===== config.mk =====
export PLATFORM = ihp-sg13g2
export DESIGN_NAME = note_player
export DESIGN_NICKNAME = d
export VERILOG_FILES = /design/src/rtl/synth_pkg.sv /design/src/rtl/note_step_ram.sv /design/src/rtl/note_player.sv
export SDC_FILE = /design/constraint.sdc
export NUM_CORES = 1
export LEC_CHECK = 0
export BUFFER_PORTS_ARGS = -buffer_cell sg13g2_buf_2
export CAP_MARGIN = 20
export CELL_PAD_IN_SITES_DETAIL_PLACEMENT = 2
export CELL_PAD_IN_SITES_GLOBAL_PLACEMENT = 2
export CORE_AREA = 20 20 268 271
export DETAILED_ROUTE_END_ITERATION = 10
export DIE_AREA = 0 0 288 291
export PLACE_DENSITY = 0.93
export SLEW_MARGIN = 10
export SYNTH_ARGS = -nofsm -noshare
export SYNTH_HDL_FRONTEND = slang
export SYNTH_SLANG_ARGS = --single-unit

===== constraint.sdc =====
create_clock -name Clk -period 2.7 [get_ports Clk]
set_input_delay 0.27 -clock Clk [delete_from_list [all_inputs] [get_ports Clk]]
set_output_delay 0.27 -clock Clk [all_outputs]
set_load 0.02 [all_outputs]

===== src/rtl/synth_pkg.sv =====
// Shared types and constants for the note sequencer.
package synth_pkg;

    typedef enum logic [1:0] {IDLE, GATE, WAIT} state_t;

    localparam int NOTE_MAX = 127;
    localparam int NOTE_W   = 7;

    // Clamp a signed note sum into the playable 0..NOTE_MAX range.
    function automatic logic [NOTE_W-1:0] sat_note(input logic signed [9:0] v);
        logic [NOTE_W-1:0] r;
        if (v < 10'sd0)
            r = '0;
        else if (v > 10'sd127)
            r = NOTE_W'(NOTE_MAX);
        else
            r = v[NOTE_W-1:0];
        return r;
    endfunction

endpackage


===== src/rtl/note_step_ram.sv =====
// Step table: one write port, one registered read port; contents survive reset.
module note_step_ram #(
    parameter int DEPTH = 16,
    parameter int AW    = 4
) (
    input  logic          Clk,
    input  logic          wrEn,
    input  logic [AW-1:0] wrAddr,
    input  logic [7:0]    wrData,
    input  logic [AW-1:0] rdAddr,
    output logic [7:0]    rdData
);

    logic [7:0] mem [DEPTH];

    always_ff @(posedge Clk) begin
        if (wrEn)
            mem[wrAddr] <= wrData;
        rdData <= mem[rdAddr];
    end

endmodule


===== src/rtl/note_player.sv =====
// Step sequencer: plays a NUM_STEPS note/rest table with gate timing.
// Optional transpose input compiled in with NOTE_PLAYER_TRANSPOSE_EN.
module note_player
    import synth_pkg::*;
#(
    parameter int NUM_STEPS = 16,
    parameter int CNT_W     = 24
) (
    input  logic                         Clk,
    input  logic                         Reset,
    input  logic                         play,
    input  logic                         stepWrEn,
    input  logic [$clog2(NUM_STEPS)-1:0] stepWrAddr,
    input  logic [NOTE_W-1:0]            stepWrNote,
    input  logic                         stepWrRest,
    input  logic [CNT_W-1:0]             tickPeriod,
    input  logic [CNT_W-1:0]             gateLen,
`ifdef NOTE_PLAYER_TRANSPOSE_EN
    input  logic [7:0]                   transpose,
`endif
    output logic                         noteTrig,
    output logic                         noteOff,
    output logic [31:0]                  noteIdx,
    output logic [$clog2(NUM_STEPS)-1:0] stepIdx,
    output logic                         playing
);

    localparam int AW = $clog2(NUM_STEPS);

    state_t           state;
    logic [CNT_W-1:0] cnt, tickQ, gateQ;
    logic [7:0]       rdData;
    logic [AW-1:0]    rdAddr, nextStep;
    logic             tickEnd, gateEnd, start, stop;
    logic [NOTE_W-1:0] loadNote;

    note_step_ram #(.DEPTH(NUM_STEPS), .AW(AW)) u_ram (
        .Clk    (Clk),
        .wrEn   (stepWrEn),
        .wrAddr (stepWrAddr),
        .wrData ({stepWrRest, stepWrNote}),
        .rdAddr (rdAddr),
        .rdData (rdData)
    );

    always_comb begin
        tickEnd  = (cnt == tickQ - CNT_W'(1));
        gateEnd  = (state == GATE) && (cnt == gateQ - CNT_W'(1)) && (gateQ < tickQ);
        start    = play && ((state == IDLE) || tickEnd);
        stop     = !play && (state != IDLE);
        nextStep = (state == IDLE) ? '0 : stepIdx + AW'(1);
        // The read port always fetches the step after the one playing after
        // this edge, so back-to-back step starts find their data ready.
        if (Reset || stop)
            rdAddr = '0;
        else if (start)
            rdAddr = nextStep + AW'(1);
        else if (state == IDLE)
            rdAddr = '0;
        else
            rdAddr = stepIdx + AW'(1);
`ifdef NOTE_PLAYER_TRANSPOSE_EN
        loadNote = sat_note($signed({3'b000, rdData[NOTE_W-1:0]}) +
                            $signed({{2{transpose[7]}}, transpose}));
`else
        loadNote = rdData[NOTE_W-1:0];
`endif
    end

    always_ff @(posedge Clk) begin
        if (Reset) begin
            state    <= IDLE;
            cnt      <= '0;
            tickQ    <= '0;
            gateQ    <= '0;
            noteTrig <= 1'b0;
            noteOff  <= 1'b0;
            noteIdx  <= '0;
            stepIdx  <= '0;
            playing  <= 1'b0;
        end else begin
            noteTrig <= 1'b0;
            noteOff  <= 1'b0;
            if (start) begin
                stepIdx <= nextStep;
                cnt     <= '0;
                tickQ   <= (tickPeriod == '0) ? CNT_W'(1) : tickPeriod;
                gateQ   <= (gateLen == '0) ? CNT_W'(1) : gateLen;
                playing <= 1'b1;
                if (rdData[7]) begin
                    state   <= WAIT;
                    noteOff <= (state == GATE);
                end else begin
                    state    <= GATE;
                    noteTrig <= 1'b1;
                    noteIdx  <= 32'(loadNote);
                end
            end else if (stop) begin
                state   <= IDLE;
                playing <= 1'b0;
                stepIdx <= '0;
                cnt     <= '0;
                noteOff <= (state == GATE);
            end else if (state != IDLE) begin
                cnt <= cnt + CNT_W'(1);
                if (gateEnd) begin
                    noteOff <= 1'b1;
                    state   <= WAIT;
                end
            end
        end
    end

endmodule


==> results.py, run 1 <==
metrics = {
    "run_status": {
        "outcome": "finished, violations left",
        "violations": "setup timing",
    },
    "setup_path": {
        "cp-startpoint": "tickQ[2]",
        "worstSetupEndpoint": "u_ram.rdData[2]",
        "r2r-end": "u_ram.rdData[2]",
        "crit_fanout": 6,
        "crit_path_end_kind": "flop",
        "rrSetupSlack_ps": -240,
        "critPathKind": "flop to flop",
        "cp_data_arrival_time_ps": 3140,
        "cp_data_required_time_ps": 2900,
        "r2r_start": "tickQ[2]",
        "reg2reg_depth": 17,
        "critPathLaunchType": "flop",
    },
    "timing": {
        "fmaxAchievable_mhz": 339.6,
        "finalHoldViolCount": 0,
        "setup_violations": 9,
        "min_period_ps": 2944,
        "maxSlewViolCount": 0,
        "maxSlewHeadroom_pct": 65.54,
        "finClkSkew_ps": 17.30,
        "drv_fanout": 0,
        "fin_setup_tns_ps": -1400,
        "worst_slew_pin_slew_ps": 864.0,
        "fin_ws_ps": -244.5,
        "fin_crit_sh_pct": 109.1,
        "rsz0062_at_grt": "yes",
    },
    "logic_synthesis": {
        "netlist.area_leader.share_pct": 43.99,
        "ys.flop_type": "dfrbpq_1",
        "synth.area.top_cells": "dfrbpq_1, mux2_1, nand2_1",
        "synth_seq_area_share_pct": 43.99,
        "synth_area_um2": 24940,
        "postSynthCellCount": 1585,
        "yosysTopAreaCell": "dfrbpq_1",
        "synth_warnings": 1,
        "synth.avg_cell_area_um2": 15.74,
        "synth.ff_latch_count": 224,
        "ys_types": 37,
    },
    "route": {
        "wl_metal4_mm": 7.852,
        "routedLengthmetal2_mm": 45.17,
        "vias_per_cell": 7.177,
        "drt_iter0_markers": 1240,
        "ant_nets": 0,
        "wl_per_cell_um": 42.23,
        "first_pass_iters": 5,
        "via_count": 14118,
        "drc_errors": 0,
        "wl_mm": 83.06,
        "wl_metal3_mm": 29.91,
    },
    "cts": {
        "ctsHoldBuffers": 0,
        "htreeDepth": 2,
        "cts-root-buf": "buf_8",
        "cts_tree": "done",
        "cts_sinks": 224,
        "clockBufferDepth": 3,
        "clkTransAtPathRegs_ps": 30,
        "clock_latency_ps": 330,
        "cts_buffers": 33,
    },
    "cells_and_area": {
        "num-nets-final": 2033,
        "layout-drive-gt1-share_pct": 11.39,
        "layout_commonest_cell": "tiehi",
        "fin_util_pct": 48.01,
        "final_cell_mix": "tiehi, dfrbpq_1, nand2_1",
        "fillCellCount": 3882,
        "syn_to_final_growth_pct": 17.13,
        "final-seq-area_um2": 10990,
        "num_antenna_cells": 0,
        "multi_input_area_um2": 12170,
    },
    "global_routing": {
        "grt_util_all_layers_pct": 11.65,
        "grt_max_degree": 9,
        "grt_pass1_vias": 13546,
        "antenna_found_initial": 0,
        "grt_overflow": 0,
        "grt_pass1_wl_mm": 112.0,
    },
    "job": {
        "cap_viol_max_count": 0,
    },
    "power": {
        "power_leakage_nw": 2098,
        "p_per_area_nw_per_um2": 332.5,
        "vdd.ir_drop.worst_uv": 8169,
    },
    "die": {
        "rows": 65,
        "start_util_pct": 40.99,
        "nWellTaps": 0,
        "die_area_um2": 83810,
        "die_h_um": 291,
        "ioPinCount": 103,
        "core-area_um2": 60860,
        "chipWidth_um": 288,
    },
    "placed_design": {
        "portBuffers": 77,
        "dp_hpwl_mm": 54.09,
        "routabilityCongestion": 0.5314,
    },
    "worst_hold_path": {
        "hp-class": "input port to flop",
        "hold_depth": 3,
    },
}
==> cell usage after synthesis, types with 8 or more instances <==
master	instances
nor4_2	8
nor2b_1	27
and4_1	9
nor2_1	84
or3_1	9
o21ai_1	98
a221oi_1	44
nand2_1	201
a21oi_1	102
dfrbpq_1	224
and3_1	20
buf_4	10
and2_1	15
buf_2	37
nand3_1	46
inv_1	44
a21o_1	44
buf_1	145
nor4_1	41
mux2_1	124
nand3b_1	15
a22oi_1	23
nand2b_1	39
nand4_1	24
xor2_1	27
xnor2_1	38
nor3_1	61
==> sequential cells by signal (all words and copies together) (netlist names) <==
name	count
noteIdx	7
stepIdx	4
noteTrig	1
cnt	24
state	2
tickQ	24
gateQ	24
u_ram.mem	128
playing	1
noteOff	1
u_ram.rdData	8
==> metrics by stage <==
stage          instances  total power [mW]  instance area, um2  setup WS [ps]  hold slack [ps]
6_report            1967             9.714               29220         -244.5            128.5
5_1_grt             1967             9.960               29220         -343.5            85.60
4_1_cts             1924             9.512               28670          7.297            91.23
3_5_place_dp        1879             6.777               27130         -136.3            280.7
3_3_place_gp        1879             6.680               27130         -30.47            273.0
2_1_floorplan       1832             6.289               26740          391.8            263.2
==> metal layers <==
| layer | part of all wire, % | vias up | global-route usage [%] |
|---|---|---|---|
| Metal5 | 0.16 | - | 0 |
| Metal4 | 9.5 | 13 | 1.323 |
| Metal3 | 36 | 849 | 15.16 |
| Metal2 | 54 | 7071 | 32.24 |
| Metal1 | - | 6185 | - |
==> worst min path at each step <==
stage               startpoint    endpoint  slack [ps]
2_1_floorplan  u_ram.rdData[0]  noteIdx[0]         260
3_3_place_gp   u_ram.rdData[6]  noteIdx[6]         270
3_5_place_dp   u_ram.rdData[6]  noteIdx[6]         280
4_1_cts         tickPeriod[20]   tickQ[20]          90
5_1_grt            gateLen[17]   gateQ[17]          90
6_report            gateLen[9]    gateQ[9]         130
==> worst max-delay path, cell delays in order, from the launching register on <==
cell	delay (ps)
dfrbpq_2	220
nor4_2	310
buf_1	150
a21oi_1	70
a221oi_1	140
buf_2	130
nand4_1	140
buf_2	150
buf_2	100
nor4_2	220
buf_2	170
buf_2	90
nor4_2	40
a221oi_1	140
buf_2	160
a22oi_1	190
a221oi_1	250
a21o_1	110
==> area by class of cell <==
class	count	area share, %
Sequential cell	224	37.61
Inverter	44	0.8197
Timing Repair Buffer	298	8.998
Tie cell	249	6.185
Clock buffer	33	4.751
Multi-Input combinational cell	1119	41.64
==> logic make-up after synthesis <==
group,share of synthesized area [%]
AOI/OAI and AO/OA,13.13
buffers and inverters,7.660
and+or+nand+nor,22.35
muxes,9.020
other,0.05819
DFF,43.99
xor gates and xnor gates,3.783
==> timing repair <==
action | in CTS | in global routing
resized for setup | 13 | 56
setup endpoints to repair | 8 | 52
setup buffers | 12 | 46
pin swaps | 14 | 44
==> power breakdown <==
| group | internal (mW) | switching [mW] |
|---|---|---|
| logic | 0.622 | 0.889 |
| registers | 5.18 | 0.301 |
| clock network | 1.64 | 1.08 |
No activity file was read; power rests on OpenSTA's default activity.
==> inputs of run 2 (changes only) <==
--- a/config.mk
+++ b/config.mk
@@ -9,9 +9,9 @@
 export CAP_MARGIN = 20
 export CELL_PAD_IN_SITES_DETAIL_PLACEMENT = 2
 export CELL_PAD_IN_SITES_GLOBAL_PLACEMENT = 2
-export CORE_AREA = 20 20 268 271
+export CORE_AREA = 20 20 297 245
 export DETAILED_ROUTE_END_ITERATION = 10
-export DIE_AREA = 0 0 288 291
+export DIE_AREA = 0 0 317 265
 export PLACE_DENSITY = 0.93
 export SLEW_MARGIN = 10
 export SYNTH_ARGS = -nofsm -noshare
==> results.py, run 2 (synthesized netlist as in run 1, its figures left out) <==
metrics = {
    "die": {
        "nWellTaps": 0,
        "die_area_um2": 84010,
        "chipWidth_um": 317,
        "ioPinCount": 103,
        "core-area_um2": 60620,
        "start_util_pct": 41.15,
        "die_h_um": 265,
        "rows": 58,
    },
    "placed_design": {
        "dpl_cell_area_um2": 27120,
        "routabilityCongestion": 0.5309,
        "portBuffers": 77,
        "dp_slack_ps": -93.27,
        "dp_hpwl_mm": 54.54,
    },
    "setup_path": {
        "cp-startpoint": "tickQ[9]",
        "critPathLaunchType": "flop",
        "crit_fanout": 6,
        "cp_data_required_time_ps": 2910,
        "crit_path_end_kind": "flop",
        "critPathKind": "flop to flop",
        "cp_data_arrival_time_ps": 3010,
        "r2r_start": "tickQ[9]",
    },
    "cells_and_area": {
        "num_antenna_cells": 0,
        "layout-drive-gt1-share_pct": 10.71,
        "layout_commonest_cell": "tiehi",
        "num-nets-final": 2009,
        "largest_reg_flops": 128,
        "syn_to_final_growth_pct": 16.51,
        "top_register": "u_ram.mem",
        "final_cell_mix": "tiehi, dfrbpq_1, nand2_1",
        "design_area_um2": 29060,
    },
    "cts": {
        "htreeDepth": 2,
        "cts_sinks": 224,
        "cts_buffers": 33,
        "clock_latency_ps": 320,
        "cts-root-buf": "buf_8",
        "clockBufferDepth": 3,
        "clkTransAtPathRegs_ps": 30,
        "cts_tree": "done",
    },
    "power": {
        "power_leakage_nw": 2082,
        "p_per_area_nw_per_um2": 330.3,
        "vdd.ir_drop.worst_uv": 7555,
        "total_power_mw": 9.600,
    },
    "route": {
        "drc_errors": 0,
        "wl_metal4_mm": 3.985,
        "vias_per_cell": 6.746,
        "wl_mm": 76.16,
        "drt_iter0_markers": 895,
        "first_pass_iters": 5,
        "wl_metal3_mm": 30.99,
        "wl_per_cell_um": 39.20,
        "via_count": 13108,
        "routedLengthmetal2_mm": 41.13,
        "ant_nets": 0,
    },
    "timing": {
        "finalHoldViolCount": 0,
        "min_period_ps": 2808,
        "maxSlewHeadroom_pct": 68.61,
        "rsz0062_at_grt": "yes",
        "setup_violations": 10,
        "fin_setup_tns_ps": -624.1,
        "fin_crit_sh_pct": 104.0,
        "fin_ws_ps": -108.5,
        "maxSlewViolCount": 0,
        "drv_fanout": 0,
        "fmaxAchievable_mhz": 356.1,
        "worst_slew_pin_slew_ps": 787.1,
        "finClkSkew_ps": 14.28,
    },
    "global_routing": {
        "grt_pass1_wl_mm": 104.6,
        "grt_max_degree": 9,
        "grt_overflow": 0,
        "grt_util_all_layers_pct": 10.76,
        "antenna_found_initial": 0,
        "grt_pass1_vias": 13130,
    },
    "worst_hold_path": {
        "hold_start": "Reset",
        "hp-class": "input port to flop",
    },
    "run_status": {
        "outcome": "finished, violations left",
        "violations": "setup timing",
    },
    "job": {
        "cap_viol_max_count": 0,
    },
}
[run 2: cell types whose count changed in the layout (fill, tap and decap cells not counted), moves of 3 or more]
| cell | before | now |
|---|---|---|
| buf_8 | 14 | 17 |
| dfrbpq_2 | 8 | 5 |
| buf_2 | 120 | 104 |
| buf_1 | 155 | 141 |
| buf_4 | 14 | 17 |
| dfrbpq_1 | 216 | 219 |
[run 2: what timing repair did]
action	CTS	global route
resized for setup	6	66
setup buffers	2	30
setup endpoints to repair	9	64
pin swaps	4	52
hold buffers	0	0
[run 2: worst paths after layout]
kind,depth (start not counted),endpoint,slack [ps]
max,15,u_ram.rdData[5],-110
min,2,stepIdx[1],120
max reg2reg,15,u_ram.rdData[5],-110
min reg2reg,2,noteIdx[2],300
[run 2: per-stage QoR]
stage / instances / hold WS (ps) / util [%]
after floorplan: 1832 / 263.2 / -
after global placement: 1880 / 289.1 / 44.73
after detailed placement: 1880 / 293.8 / 44.73
after CTS: 1915 / 105.4 / 47.10
after global routing: 1943 / 97.90 / 47.95
final: 1943 / 115.8 / 47.95
[run 2: final cells by class]
| type | count | area [um2] |
|---|---|---|
| clock buffer | 33 | 1388 |
| fill | 3877 | 31550 |
| inverter | 44 | 239.5 |
| multi-input combinational | 1119 | 12150 |
| sequential | 224 | 10980 |
| tie | 249 | 1807 |
| timing repair buffer | 274 | 2497 |
[run 2: where the power goes]
group / internal (mW) / switching [mW]
clock network: 1.63 / 1.05
registers: 5.18 / 0.273
logic: 0.619 / 0.840
[run 2: critical path: stages, from the launching register on]
cell	delay, ps
dfrbpq_1	210
nor4_2	210
nand3_1	170
buf_2	160
nor2_2	70
xnor2_1	180
nand4_1	160
buf_2	160
nor4_2	250
buf_2	170
nand4_1	150
buf_2	150
a221oi_1	180
a22oi_1	140
a221oi_1	200
a21o_1	120
[run 2: per-layer routing]
layer	share of wire (%)	GRT usage, %
Metal3	41	15.91
Metal4	5.2	0.2624
Metal5	0.074	0
Metal2	54	28.34
==> inputs of run 3 (changes only) <==
--- a/config.mk
+++ b/config.mk
@@ -6,12 +6,12 @@
 export NUM_CORES = 1
 export LEC_CHECK = 0
 export BUFFER_PORTS_ARGS = -buffer_cell sg13g2_buf_2
-export CAP_MARGIN = 20
 export CELL_PAD_IN_SITES_DETAIL_PLACEMENT = 2
 export CELL_PAD_IN_SITES_GLOBAL_PLACEMENT = 2
 export CORE_AREA = 20 20 297 245
 export DETAILED_ROUTE_END_ITERATION = 10
 export DIE_AREA = 0 0 317 265
+export MAX_ROUTING_LAYER = Metal4
 export PLACE_DENSITY = 0.93
 export SLEW_MARGIN = 10
 export SYNTH_ARGS = -nofsm -noshare
==> results.py, run 3 (synthesized netlist as in run 1, its figures left out) <==
metrics = {
    "timing": {
        "finalHoldViolCount": 0,
        "rsz0062_at_grt": "yes",
        "drv_fanout": 0,
        "finClkSkew_ps": 10.54,
        "min_period_ps": 2837,
        "setup_violations": 9,
        "fin_ws_ps": -137.3,
        "maxSlewViolCount": 0,
        "maxSlewHeadroom_pct": 68.91,
        "fmaxAchievable_mhz": 352.5,
        "worst_slew_pin_slew_ps": 779.5,
        "fin_crit_sh_pct": 105.1,
    },
    "route": {
        "first_pass_iters": 7,
        "drt_iter0_markers": 976,
        "wl_mm": 75.50,
        "vias_per_cell": 6.779,
        "via_count": 13158,
        "drc_errors": 0,
        "ant_nets": 0,
        "wl_per_cell_um": 38.90,
    },
    "placed_design": {
        "routabilityCongestion": 0.6607,
        "portBuffers": 77,
        "dp_hpwl_mm": 54.54,
        "dp_cells": 1880,
    },
    "cts": {
        "htreeDepth": 2,
        "clock_latency_ps": 320,
        "clkTransAtPathRegs_ps": 30,
        "cts-root-buf": "buf_8",
        "cts_tree": "done",
        "cts_sinks": 224,
        "clockBufferDepth": 3,
        "cts_buffers": 33,
        "ctsHoldBuffers": 0,
    },
    "setup_path": {
        "crit_fanout": 8,
        "cp_data_arrival_time_ps": 3040,
        "crit_path_end_kind": "flop",
        "cp_data_required_time_ps": 2900,
        "cp_top_family": "compound AO/OA/AOI/OAI gates",
        "crit_buf_inv": 4,
        "critPathKind": "flop to flop",
        "crit_path_max_incr_delay_ps": 270,
        "critPathLaunchType": "flop",
        "cp_cell_sequence": "buf_2, nor4_2, buf_2, nand3_1, mux2_1, a22oi_1, buf_2, nand3_1, nor4_2, buf_2, mux2_2, a221oi_1, a22oi_1, a221oi_1, a21o_1",
        "slowest_stage": "a221oi_1",
        "worst_path_most_repeated_cell": "buf_2",
    },
    "cells_and_area": {
        "layout_commonest_cell": "tiehi",
        "layout-drive-gt1-share_pct": 10.72,
        "fillCellCount": 3888,
        "final_cell_mix": "tiehi, dfrbpq_1, nand2_1",
        "top_register": "u_ram.mem",
        "final-seq-area_um2": 10980,
        "num_antenna_cells": 0,
        "multi_input_area_um2": 12150,
        "final_cells": 1941,
        "largest_reg_flops": 128,
        "fin_util_pct": 47.94,
        "syn_to_final_growth_pct": 16.49,
        "num-nets-final": 2007,
    },
    "global_routing": {
        "grt_overflow": 0,
        "antenna_found_initial": 0,
        "grt_util_all_layers_pct": 14.92,
        "grt_pass1_wl_mm": 105.0,
        "grt_pass1_vias": 13192,
        "grt_max_degree": 9,
    },
    "job": {
        "cap_viol_max_count": 0,
    },
    "die": {
        "ioPinCount": 103,
        "nWellTaps": 0,
        "die_area_um2": 84010,
        "rows": 58,
        "start_util_pct": 41.15,
        "die_h_um": 265,
        "core-area_um2": 60620,
        "chipWidth_um": 317,
    },
    "run_status": {
        "violations": "setup timing",
        "outcome": "finished, violations left",
    },
    "power": {
        "vdd.ir_drop.worst_uv": 8733,
        "power_leakage_nw": 2080,
        "p_per_area_nw_per_um2": 330.0,
    },
    "worst_hold_path": {
        "hp-class": "input port to flop",
    },
}
run 3: cell types whose count changed in the layout (fill, tap and decap cells not counted), sizes merged:
| cell | previous run | this run |
|---|---|---|
| buf | 307 | 305 |
run 3: per-stage QoR:
step | worst slack [ps] | power, mW | hold slack, ps | instance area [um2] | setup TNS, ps
floorplan | 391.8 | 6.289 | 263.2 | 26740 | 0
CTS | -2.843 | 9.449 | 105.4 | 28550 | -2.843
global route | -268.1 | 9.870 | 100.0 | 29060 | -2827
global placement | 28.98 | 6.669 | 289.1 | 27120 | 0
detailed placement | -93.27 | 6.772 | 293.8 | 27120 | -471.6
finish | -137.3 | 9.590 | 115.3 | 29060 | -758.0
run 3: metal layers:
layer   wire length (um)  track usage (%)
Metal2             41370            28.35
Metal3             30720            15.88
Metal4              3414           0.2470
Metal5                 0                -
run 3: area by class of cell:
class / instances / share of cell area, %
tie cells: 249 / 6.219
multi-input cells: 1119 / 41.81
inverters: 44 / 0.8242
repair buffers: 272 / 8.573
flip-flops and latches: 224 / 37.80
clock buffers: 33 / 4.777
run 3: power breakdown:
part	total, mW	internal (mW)	switching [mW]
Sequential	5.45	5.18	0.271
Clock	2.68	1.63	1.04
Combinational	1.46	0.618	0.842
run 3: worst paths after layout:
path,cells after the start,slack [ps],start,to
worst max-delay path,15,-140,tickQ[5],u_ram.rdData[5]
worst min-delay path,2,120,Reset,stepIdx[2]
worst max register to register,15,-140,tickQ[5],u_ram.rdData[5]
worst min register to register,2,300,noteIdx[2],noteIdx[2]
run 3: timing repair:
item                                    CTS  global route
endpoints found under the setup margin    9            64
gates resized for setup                   6            66
setup buffers                             2            28
pin swaps                                 4            52
